[config.mk]
export PLATFORM = ihp-sg13g2
export DESIGN_NAME = jk_drive_sequencer
export DESIGN_NICKNAME = d
export VERILOG_FILES = /design/src/rtl/jk_drive_sequencer.sv
export SDC_FILE = /design/constraint.sdc
export NUM_CORES = 1
export LEC_CHECK = 0
export BUFFER_PORTS_ARGS = -buffer_cell sg13g2_buf_1
export CAP_MARGIN = 5
export CORE_ASPECT_RATIO = 0.6
export CORE_MARGIN = 22
export CORE_UTILIZATION = 55
export DETAILED_ROUTE_END_ITERATION = 16
export PLACE_DENSITY = 0.75
export SLEW_MARGIN = 20
export SYNTH_ARGS = -nofsm -noshare
export SYNTH_HDL_FRONTEND = slang
export SYNTH_SLANG_ARGS = --single-unit
[constraint.sdc]
create_clock -name Clk -period 2.1 [get_ports Clk]
set_input_delay 0.21 -clock Clk [delete_from_list [all_inputs] [get_ports Clk]]
set_output_delay 0.21 -clock Clk [all_outputs]
set_load 0.02 [all_outputs]
[src/rtl/jk_drive_sequencer.sv]
// jk_drive_sequencer: plays a {J,K} step table into a JK flip-flop and counts Q mismatches
// against an internal reference model.
module jk_drive_sequencer #(
  parameter int DEPTH = 16,
  parameter int AW = 4,
  parameter int HOLD = 1,
  parameter int ERR_W = 8
) (
  input  logic             Clk,
  input  logic             RST,
  input  logic             wr_en,
  input  logic [AW-1:0]    wr_addr,
  input  logic [1:0]       wr_jk,
  input  logic [AW:0]      len,
  input  logic             start,
  input  logic             q_fb,
  output logic             J,
  output logic             K,
  output logic             busy,
  output logic             done,
  output logic [AW-1:0]    step,
  output logic [ERR_W-1:0] err_cnt
);
  localparam int HW = HOLD > 1 ? $clog2(HOLD) : 1;
  typedef enum logic [2:0] {IDLE, CLEAR, RUN, CHECK, DONE} state_t;
  state_t state, nstate;
  logic [1:0] tbl [DEPTH];
  logic [HW-1:0] hcnt;
  logic [AW:0] run_len;
  logic [AW-1:0] nstep;
  logic q_exp, go, last_hold, last_step, nj, nk, nbusy, ndone;
  assign go = state == IDLE && start;
  assign last_hold = hcnt == HW'(HOLD - 1);
  assign last_step = {1'b0, step} + 1'b1 == run_len;
  always_ff @(posedge Clk or posedge RST) begin
    if (RST) begin
      state <= IDLE;
      {J, K, busy, done} <= 4'b0000;
      step <= '0;
      hcnt <= '0;
      run_len <= '0;
      q_exp <= 1'b0;
      err_cnt <= '0;
      for (int i = 0; i < DEPTH; i++) tbl[i] <= 2'b00;
    end else begin
      state <= nstate;
      {J, K, busy, done} <= {nj, nk, nbusy, ndone};
      step <= nstep;
      hcnt <= state == RUN && !last_hold ? hcnt + 1'b1 : '0;
      if (state == IDLE && wr_en) tbl[wr_addr] <= wr_jk;
      if (go) run_len <= len > (AW+1)'(DEPTH) ? (AW+1)'(DEPTH) : len;
      // reference FF follows the J/K that was on the wire during the cycle just ending
      if (state == CLEAR || state == RUN) q_exp <= J & K ? ~q_exp : J | K ? J : q_exp;
      if (go) err_cnt <= '0;
      else if ((state == RUN || state == CHECK) && q_fb != q_exp && !(&err_cnt)) err_cnt <= err_cnt + 1'b1;
    end
  end
  always_comb begin
    nstate = state;
    nstep = go ? '0 : state == RUN && last_hold && !last_step ? step + 1'b1 : step;
    case (state)
      IDLE:    nstate = start ? CLEAR : IDLE;
      CLEAR:   nstate = run_len != 0 ? RUN : CHECK;
      RUN:     nstate = last_hold && last_step ? CHECK : RUN;
      CHECK:   nstate = DONE;
      default: nstate = IDLE;
    endcase
  end
  always_comb begin
    {nj, nk} = nstate == CLEAR ? 2'b01 : nstate == RUN ? tbl[nstep] : 2'b00;
    nbusy = nstate == CLEAR || nstate == RUN || nstate == CHECK;
    ndone = nstate == DONE;
  end
endmodule

[ihp-sg13g2_excerpts/config.mk]
# Some lines of ihp-sg13g2/config.mk
# A value set with ?= is a default, which the design's own settings replace.
export DONT_USE_CELLS += \
sg13g2_lgcp_1 \
sg13g2_sighold \
sg13g2_slgcp_1 \
sg13g2_dfrbp_2
export IO_PLACER_V ?= Metal2
export IO_PLACER_H ?= Metal3
export CORE_MARGIN ?= 17.5
export PLACE_DENSITY ?= 0.65
export MIN_ROUTING_LAYER    ?= Metal2
export MAX_ROUTING_LAYER    ?= Metal5
[ihp-sg13g2_excerpts/tech.lef]
# Some lines of ihp-sg13g2/lef/sg13g2_tech.lef
LAYER Metal2
  TYPE ROUTING ;
  DIRECTION VERTICAL ;
  PITCH 0.48 ;
  WIDTH 0.20 ;
END Metal2
LAYER Metal3
  TYPE ROUTING ;
  DIRECTION HORIZONTAL ;
  PITCH 0.42 ;
  WIDTH 0.20 ;
END Metal3
LAYER Metal4
  TYPE ROUTING ;
  DIRECTION VERTICAL ;
  PITCH 0.48 ;
  WIDTH 0.20 ;
END Metal4
LAYER Metal5
  TYPE ROUTING ;
  DIRECTION HORIZONTAL ;
  PITCH 0.42 ;
  WIDTH 0.20 ;
END Metal5
# Some lines of ihp-sg13g2/lef/sg13g2_stdcell.lef
SITE CoreSite
  CLASS CORE ;
  SIZE 0.48 BY 3.78 ;
END CoreSite
[ihp-sg13g2_excerpts/setRC.tcl]
# Some lines of ihp-sg13g2/setRC.tcl
# kohm/um and pF/um, for estimates until the routed wires are extracted.
set_layer_rc -layer Metal2 -resistance 2.53519E-03 -capacitance 1.69121E-04
set_layer_rc -layer Metal3 -resistance 1.54329E-03 -capacitance 1.82832E-04
set_layer_rc -layer Metal4 -resistance 6.31424E-04 -capacitance 1.66454E-04
set_layer_rc -layer Metal5 -resistance 6.84051E-04 -capacitance 8.57431E-05
set_wire_rc -signal -resistance 2.07259E-03 -capacitance 1.73072E-04
set_wire_rc -clock -resistance 2.48603E-03 -capacitance 1.44812E-04
[ihp-sg13g2_excerpts/cells.lib]
/* Excerpt of the cell library that the flow read, with its values unchanged. Cells: for some kinds
   of gate, the type with the most instances after synthesis. It also covers part of the worst setup
   path after synthesis. Some of that path's arcs have their delay table, with only the index points
   near the path's slews and loads. Of an arc's conditions, only those that set its delay on the
   path are kept. The other tables are samples, cut to their first index points. Everything else is
   left out. */
/* ihp-sg13g2/lib/sg13g2_stdcell_typ_1p20V_25C.lib */
library (sg13g2_stdcell_typ_1p20V_25C) {
  delay_model : table_lookup;
  capacitive_load_unit (1,pf);
  leakage_power_unit : "1pW";
  time_unit : "1ns";
  voltage_unit : "1V";
  nom_temperature : 25;
  nom_voltage : 1.2;
  operating_conditions (sg13g2_stdcell_typ_1p20V_25C) {
    process : 1;
    temperature : 25;
    voltage : 1.2;
  }
  lu_table_template (TIMING_DELAY_7x7ds1) {
    variable_1 : input_net_transition;
    variable_2 : total_output_net_capacitance;
  }
  power_lut_template (passive_POWER_7x1ds1) {
    variable_1 : input_transition_time;
  }
  cell (sg13g2_a221oi_1) {
    area : 14.5152;
    pin (Y) {
      direction : "output";
      function : "!((A1*A2)+(B1*B2)+C1)";
      max_capacitance : 0.3;
      timing () {
        related_pin : "A2";
        timing_sense : negative_unate;
        timing_type : combinational;
        when : "(A1 * B1 * !B2 * !C1)";
        cell_rise (TIMING_DELAY_7x7ds1) {
          index_1 ("0.0186, 0.0966, 0.174");
          index_2 ("0.001, 0.0234");
          values ( \
            "0.118621, 0.318279", \
            "0.148888, 0.349803", \
            "0.16945, 0.373222" \
          );
        }
      }
    }
    pin (A1) {
      direction : "input";
      capacitance : 0.00296655;
    }
    pin (A2) {
      direction : "input";
      capacitance : 0.00300247;
    }
    pin (B1) {
      direction : "input";
      capacitance : 0.00292453;
    }
    pin (B2) {
      direction : "input";
      capacitance : 0.00302059;
    }
    pin (C1) {
      direction : "input";
      capacitance : 0.0028559;
    }
  }
  cell (sg13g2_buf_4) {
    area : 14.5152;
    pin (X) {
      direction : "output";
      function : "A";
      max_capacitance : 1.2;
      timing () {
        related_pin : "A";
        timing_sense : positive_unate;
        timing_type : combinational;
        cell_rise (TIMING_DELAY_7x7ds1) {
          index_1 ("0.0186, 0.0966, 0.174");
          index_2 ("0.001, 0.0936");
          values ( \
            "0.0708627, 0.146472", \
            "0.112562, 0.189354", \
            "0.142069, 0.221334" \
          );
        }
      }
    }
    pin (A) {
      direction : "input";
      capacitance : 0.00370215;
    }
  }
  cell (sg13g2_dfrbpq_1) {
    area : 48.9888;
    cell_leakage_power : 510.516;
    pin (Q) {
      direction : "output";
      function : "IQ";
      max_capacitance : 0.3;
      timing () {
        related_pin : "CLK";
        timing_sense : non_unate;
        timing_type : rising_edge;
        cell_rise (TIMING_DELAY_7x7ds1) {
          index_1 ("0.0186, 0.0966");
          index_2 ("0.001, 0.0234, 0.039");
          values ( \
            "0.156312, 0.221556, 0.264872", \
            "0.193883, 0.259702, 0.303134" \
          );
        }
      }
    }
    pin (CLK) {
      direction : "input";
      capacitance : 0.00276968;
      internal_power () {
        rise_power (passive_POWER_7x1ds1) {
          index_1 ("0.0186, 0.0966, 0.174");
          values ( \
            "0.0110468, 0.0106605, 0.0106869" \
          );
        }
      }
    }
    pin (D) {
      direction : "input";
      capacitance : 0.00141962;
    }
    pin (RESET_B) {
      direction : "input";
      capacitance : 0.00508666;
    }
    ff (IQ,IQN) {
      clear : "RESET_B'";
      clocked_on : "CLK";
      next_state : "D";
    }
  }
  cell (sg13g2_mux2_1) {
    area : 18.144;
    cell_leakage_power : 246.339;
    pin (X) {
      direction : "output";
      function : "(!S*A0)+(S*A1)";
      max_capacitance : 0.3;
      timing () {
        related_pin : "S";
        timing_sense : negative_unate;
        timing_type : combinational;
        when : "(A0 * !A1)";
        cell_fall (TIMING_DELAY_7x7ds1) {
          index_1 ("0.0186, 0.0966");
          index_2 ("0.001, 0.0234, 0.039");
          values ( \
            "0.138607, 0.204684, 0.240811", \
            "0.171992, 0.237997, 0.274246" \
          );
        }
      }
    }
    pin (A0) {
      direction : "input";
      capacitance : 0.00278055;
    }
    pin (A1) {
      direction : "input";
      capacitance : 0.00288461;
    }
    pin (S) {
      direction : "input";
      capacitance : 0.00505031;
    }
  }
  cell (sg13g2_nand2_1) {
    area : 7.2576;
    cell_leakage_power : 81.2456;
    pin (Y) {
      direction : "output";
      function : "!(A*B)";
      max_capacitance : 0.3;
    }
    pin (A) {
      direction : "input";
      capacitance : 0.00288593;
    }
    pin (B) {
      direction : "input";
      capacitance : 0.00297812;
    }
  }
  cell (sg13g2_nor2_1) {
    area : 7.2576;
    cell_leakage_power : 82.9235;
    pin (Y) {
      direction : "output";
      function : "!(A+B)";
      max_capacitance : 0.3;
      timing () {
        related_pin : "B";
        timing_sense : negative_unate;
        timing_type : combinational;
        cell_fall (TIMING_DELAY_7x7ds1) {
          index_1 ("0.0186, 0.0966, 0.174, 0.3294");
          index_2 ("0.001, 0.0234");
          values ( \
            "0.0219387, 0.0737406", \
            "0.0431965, 0.119781", \
            "0.0545436, 0.154157", \
            "0.0688692, 0.205559" \
          );
        }
      }
    }
    pin (A) {
      direction : "input";
      capacitance : 0.00304068;
    }
    pin (B) {
      direction : "input";
      capacitance : 0.00291906;
    }
  }
  cell (sg13g2_o21ai_1) {
    area : 9.072;
    pin (Y) {
      direction : "output";
      function : "!((A1+A2)*B1)";
      max_capacitance : 0.3;
      timing () {
        related_pin : "A1";
        timing_sense : negative_unate;
        timing_type : combinational;
        cell_fall (TIMING_DELAY_7x7ds1) {
          index_1 ("0.0966, 0.174, 0.3294, 0.6408");
          index_2 ("0.001, 0.0234, 0.039");
          values ( \
            "0.0732122, 0.176555, 0.241735", \
            "0.089886, 0.206298, 0.274053", \
            "0.11147, 0.254549, 0.329951", \
            "0.137592, 0.328458, 0.419869" \
          );
        }
      }
    }
    pin (A1) {
      direction : "input";
      capacitance : 0.00337155;
    }
    pin (A2) {
      direction : "input";
      capacitance : 0.0033406;
    }
    pin (B1) {
      direction : "input";
      capacitance : 0.00320963;
    }
  }
  cell (sg13g2_xor2_1) {
    area : 14.5152;
    pin (X) {
      direction : "output";
      function : "(A^B)";
      max_capacitance : 0.3;
      timing () {
        related_pin : "A";
        timing_sense : positive_unate;
        timing_type : combinational;
        when : "!B";
        cell_rise (TIMING_DELAY_7x7ds1) {
          index_1 ("0.0966, 0.174");
          index_2 ("0.001, 0.0234, 0.039");
          values ( \
            "0.108702, 0.241829, 0.332504", \
            "0.133612, 0.266107, 0.356604" \
          );
        }
      }
    }
    pin (A) {
      direction : "input";
      capacitance : 0.00574527;
    }
    pin (B) {
      direction : "input";
      capacitance : 0.00513561;
    }
  }
}
[Use of the excerpt's cells after synthesis]
Instances and area
  dfrbpq_1: number 56, total area 2743.4 sq um
  mux2_1: number 46, total area 834.6 sq um
  nor2_1: number 33, total area 239.5 sq um
  nand2_1: number 22, total area 159.7 sq um
  o21ai_1: number 19, total area 172.4 sq um
  xor2_1: number 7, total area 101.6 sq um
  a221oi_1: number 3, total area 43.5 sq um
  buf_4: number 1, total area 14.5 sq um
  other types (19): number 108, total area 1084.9 sq um
  all cells: number 295, total area 5394.1 sq um

[Cell delays on the worst setup path before layout]
OpenSTA, ideal clock, no wires.
Launch
  path kind: register to register
  clock arrival at the launching flip-flop: 0.0000 ns
Arcs
  dfrbpq_1: pins CLK->Q, edges rise->rise, input transition 0.0000 ns, load 0.0312 pF, cell delay 0.2341 ns
  xor2_1: pins A->X, edges rise->rise, input transition 0.1344 ns, load 0.0091 pF, cell delay 0.1687 ns
  nor2_1: pins B->Y, edges rise->fall, input transition 0.1098 ns, load 0.0030 pF, cell delay 0.0522 ns
  a221oi_1: pins A2->Y, edges fall->rise, input transition 0.0342 ns, load 0.0160 pF, cell delay 0.2586 ns
  o21ai_1: pins A1->Y, edges rise->fall, input transition 0.2669 ns, load 0.0132 pF, cell delay 0.1750 ns
  mux2_1: pins S->X, edges fall->rise, input transition 0.1233 ns, load 0.0039 pF, cell delay 0.1648 ns
  buf_4: pins A->X, edges rise->rise, input transition 0.0359 ns, load 0.0383 pF, cell delay 0.1107 ns
  mux2_1: pins S->X, edges rise->fall, input transition 0.0551 ns, load 0.0028 pF, cell delay 0.1596 ns
  mux2_1: pins A1->X, edges fall->fall, input transition 0.0350 ns, load 0.0028 pF, cell delay 0.1098 ns
  mux2_1: pins A1->X, edges fall->fall, input transition 0.0351 ns, load 0.0028 pF, cell delay 0.1096 ns
  a21o_1: pins A2->X, edges fall->fall, input transition 0.0349 ns, load 0.0014 pF, cell delay 0.1083 ns
End of the path
  arrival: 1.6515 ns
  required time: 1.9811 ns
  setup slack: 0.3296 ns

==> impl_metrics.prom <==
# TYPE chip_impl_metric gauge
chip_impl_metric{name="max_cap_viol_count",unit=""} 0
chip_impl_metric{name="drt-total-wl",unit="mm"} 9.58
chip_impl_metric{name="synth_sequential_area_ratio",unit="%"} 50.9
chip_impl_metric{name="metal4_wirelength",unit="µm"} 100
chip_impl_metric{name="synthDistinctLibCells",unit=""} 27
chip_impl_info{name="synth_area_leader_cell",value="dfrbpq_1"} 1
chip_impl_metric{name="synth-seq-cells",unit=""} 56
chip_impl_metric{name="synth_top_area_share",unit="%"} 50.9
chip_impl_metric{name="die-area",unit="µm²"} 20700
chip_impl_metric{name="skew_final",unit="ns"} 0.00822
chip_impl_info{name="tritoncts_clock_tree",value="done"} 1
chip_impl_metric{name="detailedRoute.firstPassIterationCount",unit=""} 4
chip_impl_metric{name="post-dp-hpwl",unit="mm"} 7.74
chip_impl_metric{name="ys_warns",unit=""} 1
chip_impl_info{name="startpoint_type",value="register"} 1
chip_impl_metric{name="vias",unit=""} 2256
chip_impl_metric{name="report.final.slew_viol_count",unit=""} 0
chip_impl_metric{name="max-slew-margin-rel",unit="%"} 86.8
chip_impl_metric{name="io_buffers",unit=""} 31
chip_impl_info{name="kind_of_end_point_of_the_critical_path",value="register"} 1
chip_impl_metric{name="drt_iter0_drc",unit=""} 91
chip_impl_metric{name="least_margin_pin_slew",unit="ns"} 0.331
chip_impl_metric{name="arrival",unit="ns"} 2.03
chip_impl_metric{name="postRouteAntennaNets",unit=""} 0
chip_impl_metric{name="number_of_buffers_inserted_for_hold_repair_after_clock_tree_synthesis",unit=""} 0
chip_impl_info{name="result_of_the_run",value="completed"} 1
chip_impl_metric{name="period_share",unit="%"} 91.3
chip_impl_metric{name="reg2reg_setup_slack",unit="ns"} 0.18
chip_impl_metric{name="netlist_area_before_placement",unit="µm²"} 5390
chip_impl_info{name="post_synth_main_area_contributors",value="dfrbpq_1 (51%), mux2_1 (15%), nor2_1 (4.4%), o21ai_1 (3.2%), nand2_1 (3.0%)"} 1
chip_impl_metric{name="tap-cell-count",unit=""} 0
chip_impl_metric{name="syn_inst",unit=""} 295
chip_impl_metric{name="grt.overflow.total",unit=""} 0
chip_impl_metric{name="pre_cts_slack",unit="ns"} 0.251
chip_impl_metric{name="drive_gt1_share",unit="%"} 2.53
chip_impl_metric{name="power.density_cell_area",unit="nW/µm²"} 654
chip_impl_metric{name="cts_setup_buffers",unit=""} 0
chip_impl_metric{name="drt_drc_violations_left",unit=""} 0
chip_impl_metric{name="hold_violations",unit=""} 0
chip_impl_metric{name="die_height",unit="µm"} 121
chip_impl_metric{name="grt_max_degree",unit=""} 9
chip_impl_metric{name="summed_negative_setup_slack_over_all_endpoints",unit="ns"} 0
chip_impl_metric{name="htreeDepth",unit=""} 3
chip_impl_metric{name="fmaxAchievable",unit="MHz"} 521
chip_impl_metric{name="cts.sinks",unit=""} 56
chip_impl_metric{name="area.growth.synth_to_final",unit="%"} 9.22
chip_impl_metric{name="finalCriticalPeriod",unit="ns"} 1.92
chip_impl_metric{name="grt_pass1_wl",unit="mm"} 15.4
chip_impl_metric{name="routabilityCongestion",unit=""} 0.503
chip_impl_metric{name="synth_nets",unit=""} 311
chip_impl_metric{name="worst-r2r-cell-count",unit=""} 12
chip_impl_metric{name="fillerInstances",unit=""} 499
chip_impl_metric{name="clk-insertion-delay-late",unit="ns"} 0.24
chip_impl_metric{name="final-setup-viol-count",unit=""} 0
chip_impl_metric{name="ir_worst_vdd",unit="mV"} 5.54
chip_impl_metric{name="die-width",unit="µm"} 172
chip_impl_metric{name="drt-vias-per-instance",unit=""} 6.34
chip_impl_metric{name="holdPathStages",unit=""} 3
chip_impl_metric{name="postLayoutSetupSlackWorst",unit="ns"} 0.182
chip_impl_metric{name="wl_per_cell",unit="µm"} 26.9
chip_impl_info{name="grt_setup_unrepaired",value="no"} 1
chip_impl_metric{name="clkSlewWorstSetupHoldPaths",unit="ns"} 0.05
chip_impl_metric{name="global_route.usage.total",unit="%"} 6.70
chip_impl_info{name="hold_class",value="input pin to register"} 1
chip_impl_metric{name="diodes",unit=""} 0
chip_impl_metric{name="max-clock-path-buffers",unit=""} 2
chip_impl_metric{name="grt_antenna_before_repair",unit=""} 0
chip_impl_info{name="clock_tree.root_cell",value="buf_4"} 1
chip_impl_metric{name="num_rows",unit=""} 20
chip_impl_metric{name="synth_area_per_cell",unit="µm²"} 18.3
chip_impl_info{name="criticalPathCategory",value="register to register"} 1
chip_impl_metric{name="start_util",unit="%"} 55.9
chip_impl_metric{name="worst-path-max-fanout",unit=""} 8
chip_impl_metric{name="design.core.area",unit="µm²"} 9650
chip_impl_metric{name="nets_finish",unit=""} 374
chip_impl_metric{name="io-pin-count",unit=""} 32
chip_impl_metric{name="pins_over_their_fanout_limit",unit=""} 0
chip_impl_metric{name="cts_buffers",unit=""} 9
chip_impl_metric{name="grt_pass1_vias",unit=""} 2496
chip_impl_metric{name="crit_required",unit="ns"} 2.21
chip_impl_metric{name="power.leakage",unit="nW"} 262
chip_impl_metric{name="wl_metal2",unit="mm"} 4.31
chip_impl_metric{name="cts_repair_resize_count",unit=""} 0
chip_impl_metric{name="wl_metal3",unit="mm"} 5.16
chip_impl_metric{name="total_power",unit="mW"} 3.85
==> registers in the layout, summed over array words and instances, names as in the netlist <==
register / flops
state: 2
K: 1
step: 4
busy: 1
tbl: 32
q_exp: 1
J: 1
run_len: 5
done: 1
err_cnt: 8
==> per-layer routing <==
layer / part of all wire [%] / track usage (%) / up-vias
Metal5: 0.11 / 0 / -
Metal1: - / - / 1196
Metal4: 1.0 / 0.0684 / 6
Metal3: 54 / 12.6 / 31
Metal2: 45 / 14.3 / 1023
==> cells by family (layout without fill, tap and decap cells) <==
family / after synthesis / in the layout / synth area share, %
flops: 56 / 56 / 50.9
xor+xnor: 12 / 12 / 3.23
simple gates: 119 / 119 / 19.0
mux: 48 / 48 / 16.9
compound gates: 40 / 40 / 7.43
buf+inv: 20 / 81 / 2.56
==> worst paths after layout <==
| path | startpoint | end |
|---|---|---|
| max in group asynchronous | RST | tbl[15] |
| worst min register to register | state[0] | done |
| worst max-delay path | step[1] | K |
| worst min-delay path | len[0] | run_len[0] |
| worst max register to register | step[1] | K |
| min in group asynchronous | RST | tbl[23] |
==> layout by cell type, fill, tap and decap left out, types with 4 or more instances in the layout <==
cell type   n
buf_1      62
dfrbpq_1   56
mux2_1     46
nor2_1     33
nand2_1    22
o21ai_1    19
nand3_1    15
a21oi_1    11
nand2b_1   11
inv_1      10
nor2b_1    10
buf_4       9
xor2_1      7
xnor2_1     5
a21o_1      5
nor4_1      4
and2_1      4
nor3_1      4
nand3b_1    4
or3_1       4
or2_1       4
==> area by class of cell <==
cell class / instances / area (µm²) / share of cell area, %
clock buffers: 9 / 131 / 2.22
inverters: 10 / 54.4 / 0.924
multi-input cells: 219 / 2510 / 42.7
repair buffers: 62 / 450 / 7.64
flip-flops and latches: 56 / 2740 / 46.6
==> per-stage QoR <==
stage / hold WS (ns) / cells / cell area (µm²) / util (%)
floorplan: 0.272 / 295 / 5390 / -
global placement: 0.258 / 347 / 5760 / 59.7
detailed placement: 0.256 / 347 / 5760 / 59.7
CTS: 0.120 / 356 / 5890 / 61.0
global route: 0.114 / 356 / 5890 / 61.0
finish: 0.134 / 356 / 5890 / 61.0
==> synthesized netlist by cell type (all sizes together) <==
| library cell | count |
|---|---|
| or3 | 4 |
| mux2 | 46 |
| xnor2 | 5 |
| or2 | 4 |
| a21oi | 11 |
| nand3 | 15 |
| xor2 | 7 |
| nor2 | 33 |
| nor3 | 4 |
| mux4 | 2 |
| o21ai | 19 |
| nand4 | 3 |
| nand3b | 4 |
| nand2 | 22 |
| nand2b | 11 |
| inv | 10 |
| a21o | 5 |
| nor4 | 4 |
| nor2b | 10 |
| a221oi | 3 |
| buf | 10 |
| and4 | 1 |
| a22oi | 2 |
| dfrbpq | 56 |
| and2 | 4 |
==> worst max-delay path: stages, from the launching register on <==
cell and delay, ns:
dfrbpq_1 0.27, nand2_1 0.11, nor3_1 0.10, a221oi_1 0.12
buf_1 0.13, o21ai_1 0.14, buf_1 0.20, buf_1 0.16
a21o_1 0.10, nand3_1 0.08, o21ai_1 0.10, and4_1 0.20
a221oi_1 0.08
==> power breakdown <==
part | internal [mW] | total, mW | switching, mW
Combinational | 0.616 | 1.22 | 0.607
Clock | 0.158 | 0.378 | 0.220
Sequential | 2.04 | 2.25 | 0.212
Power figures use the tool's default switching activity.
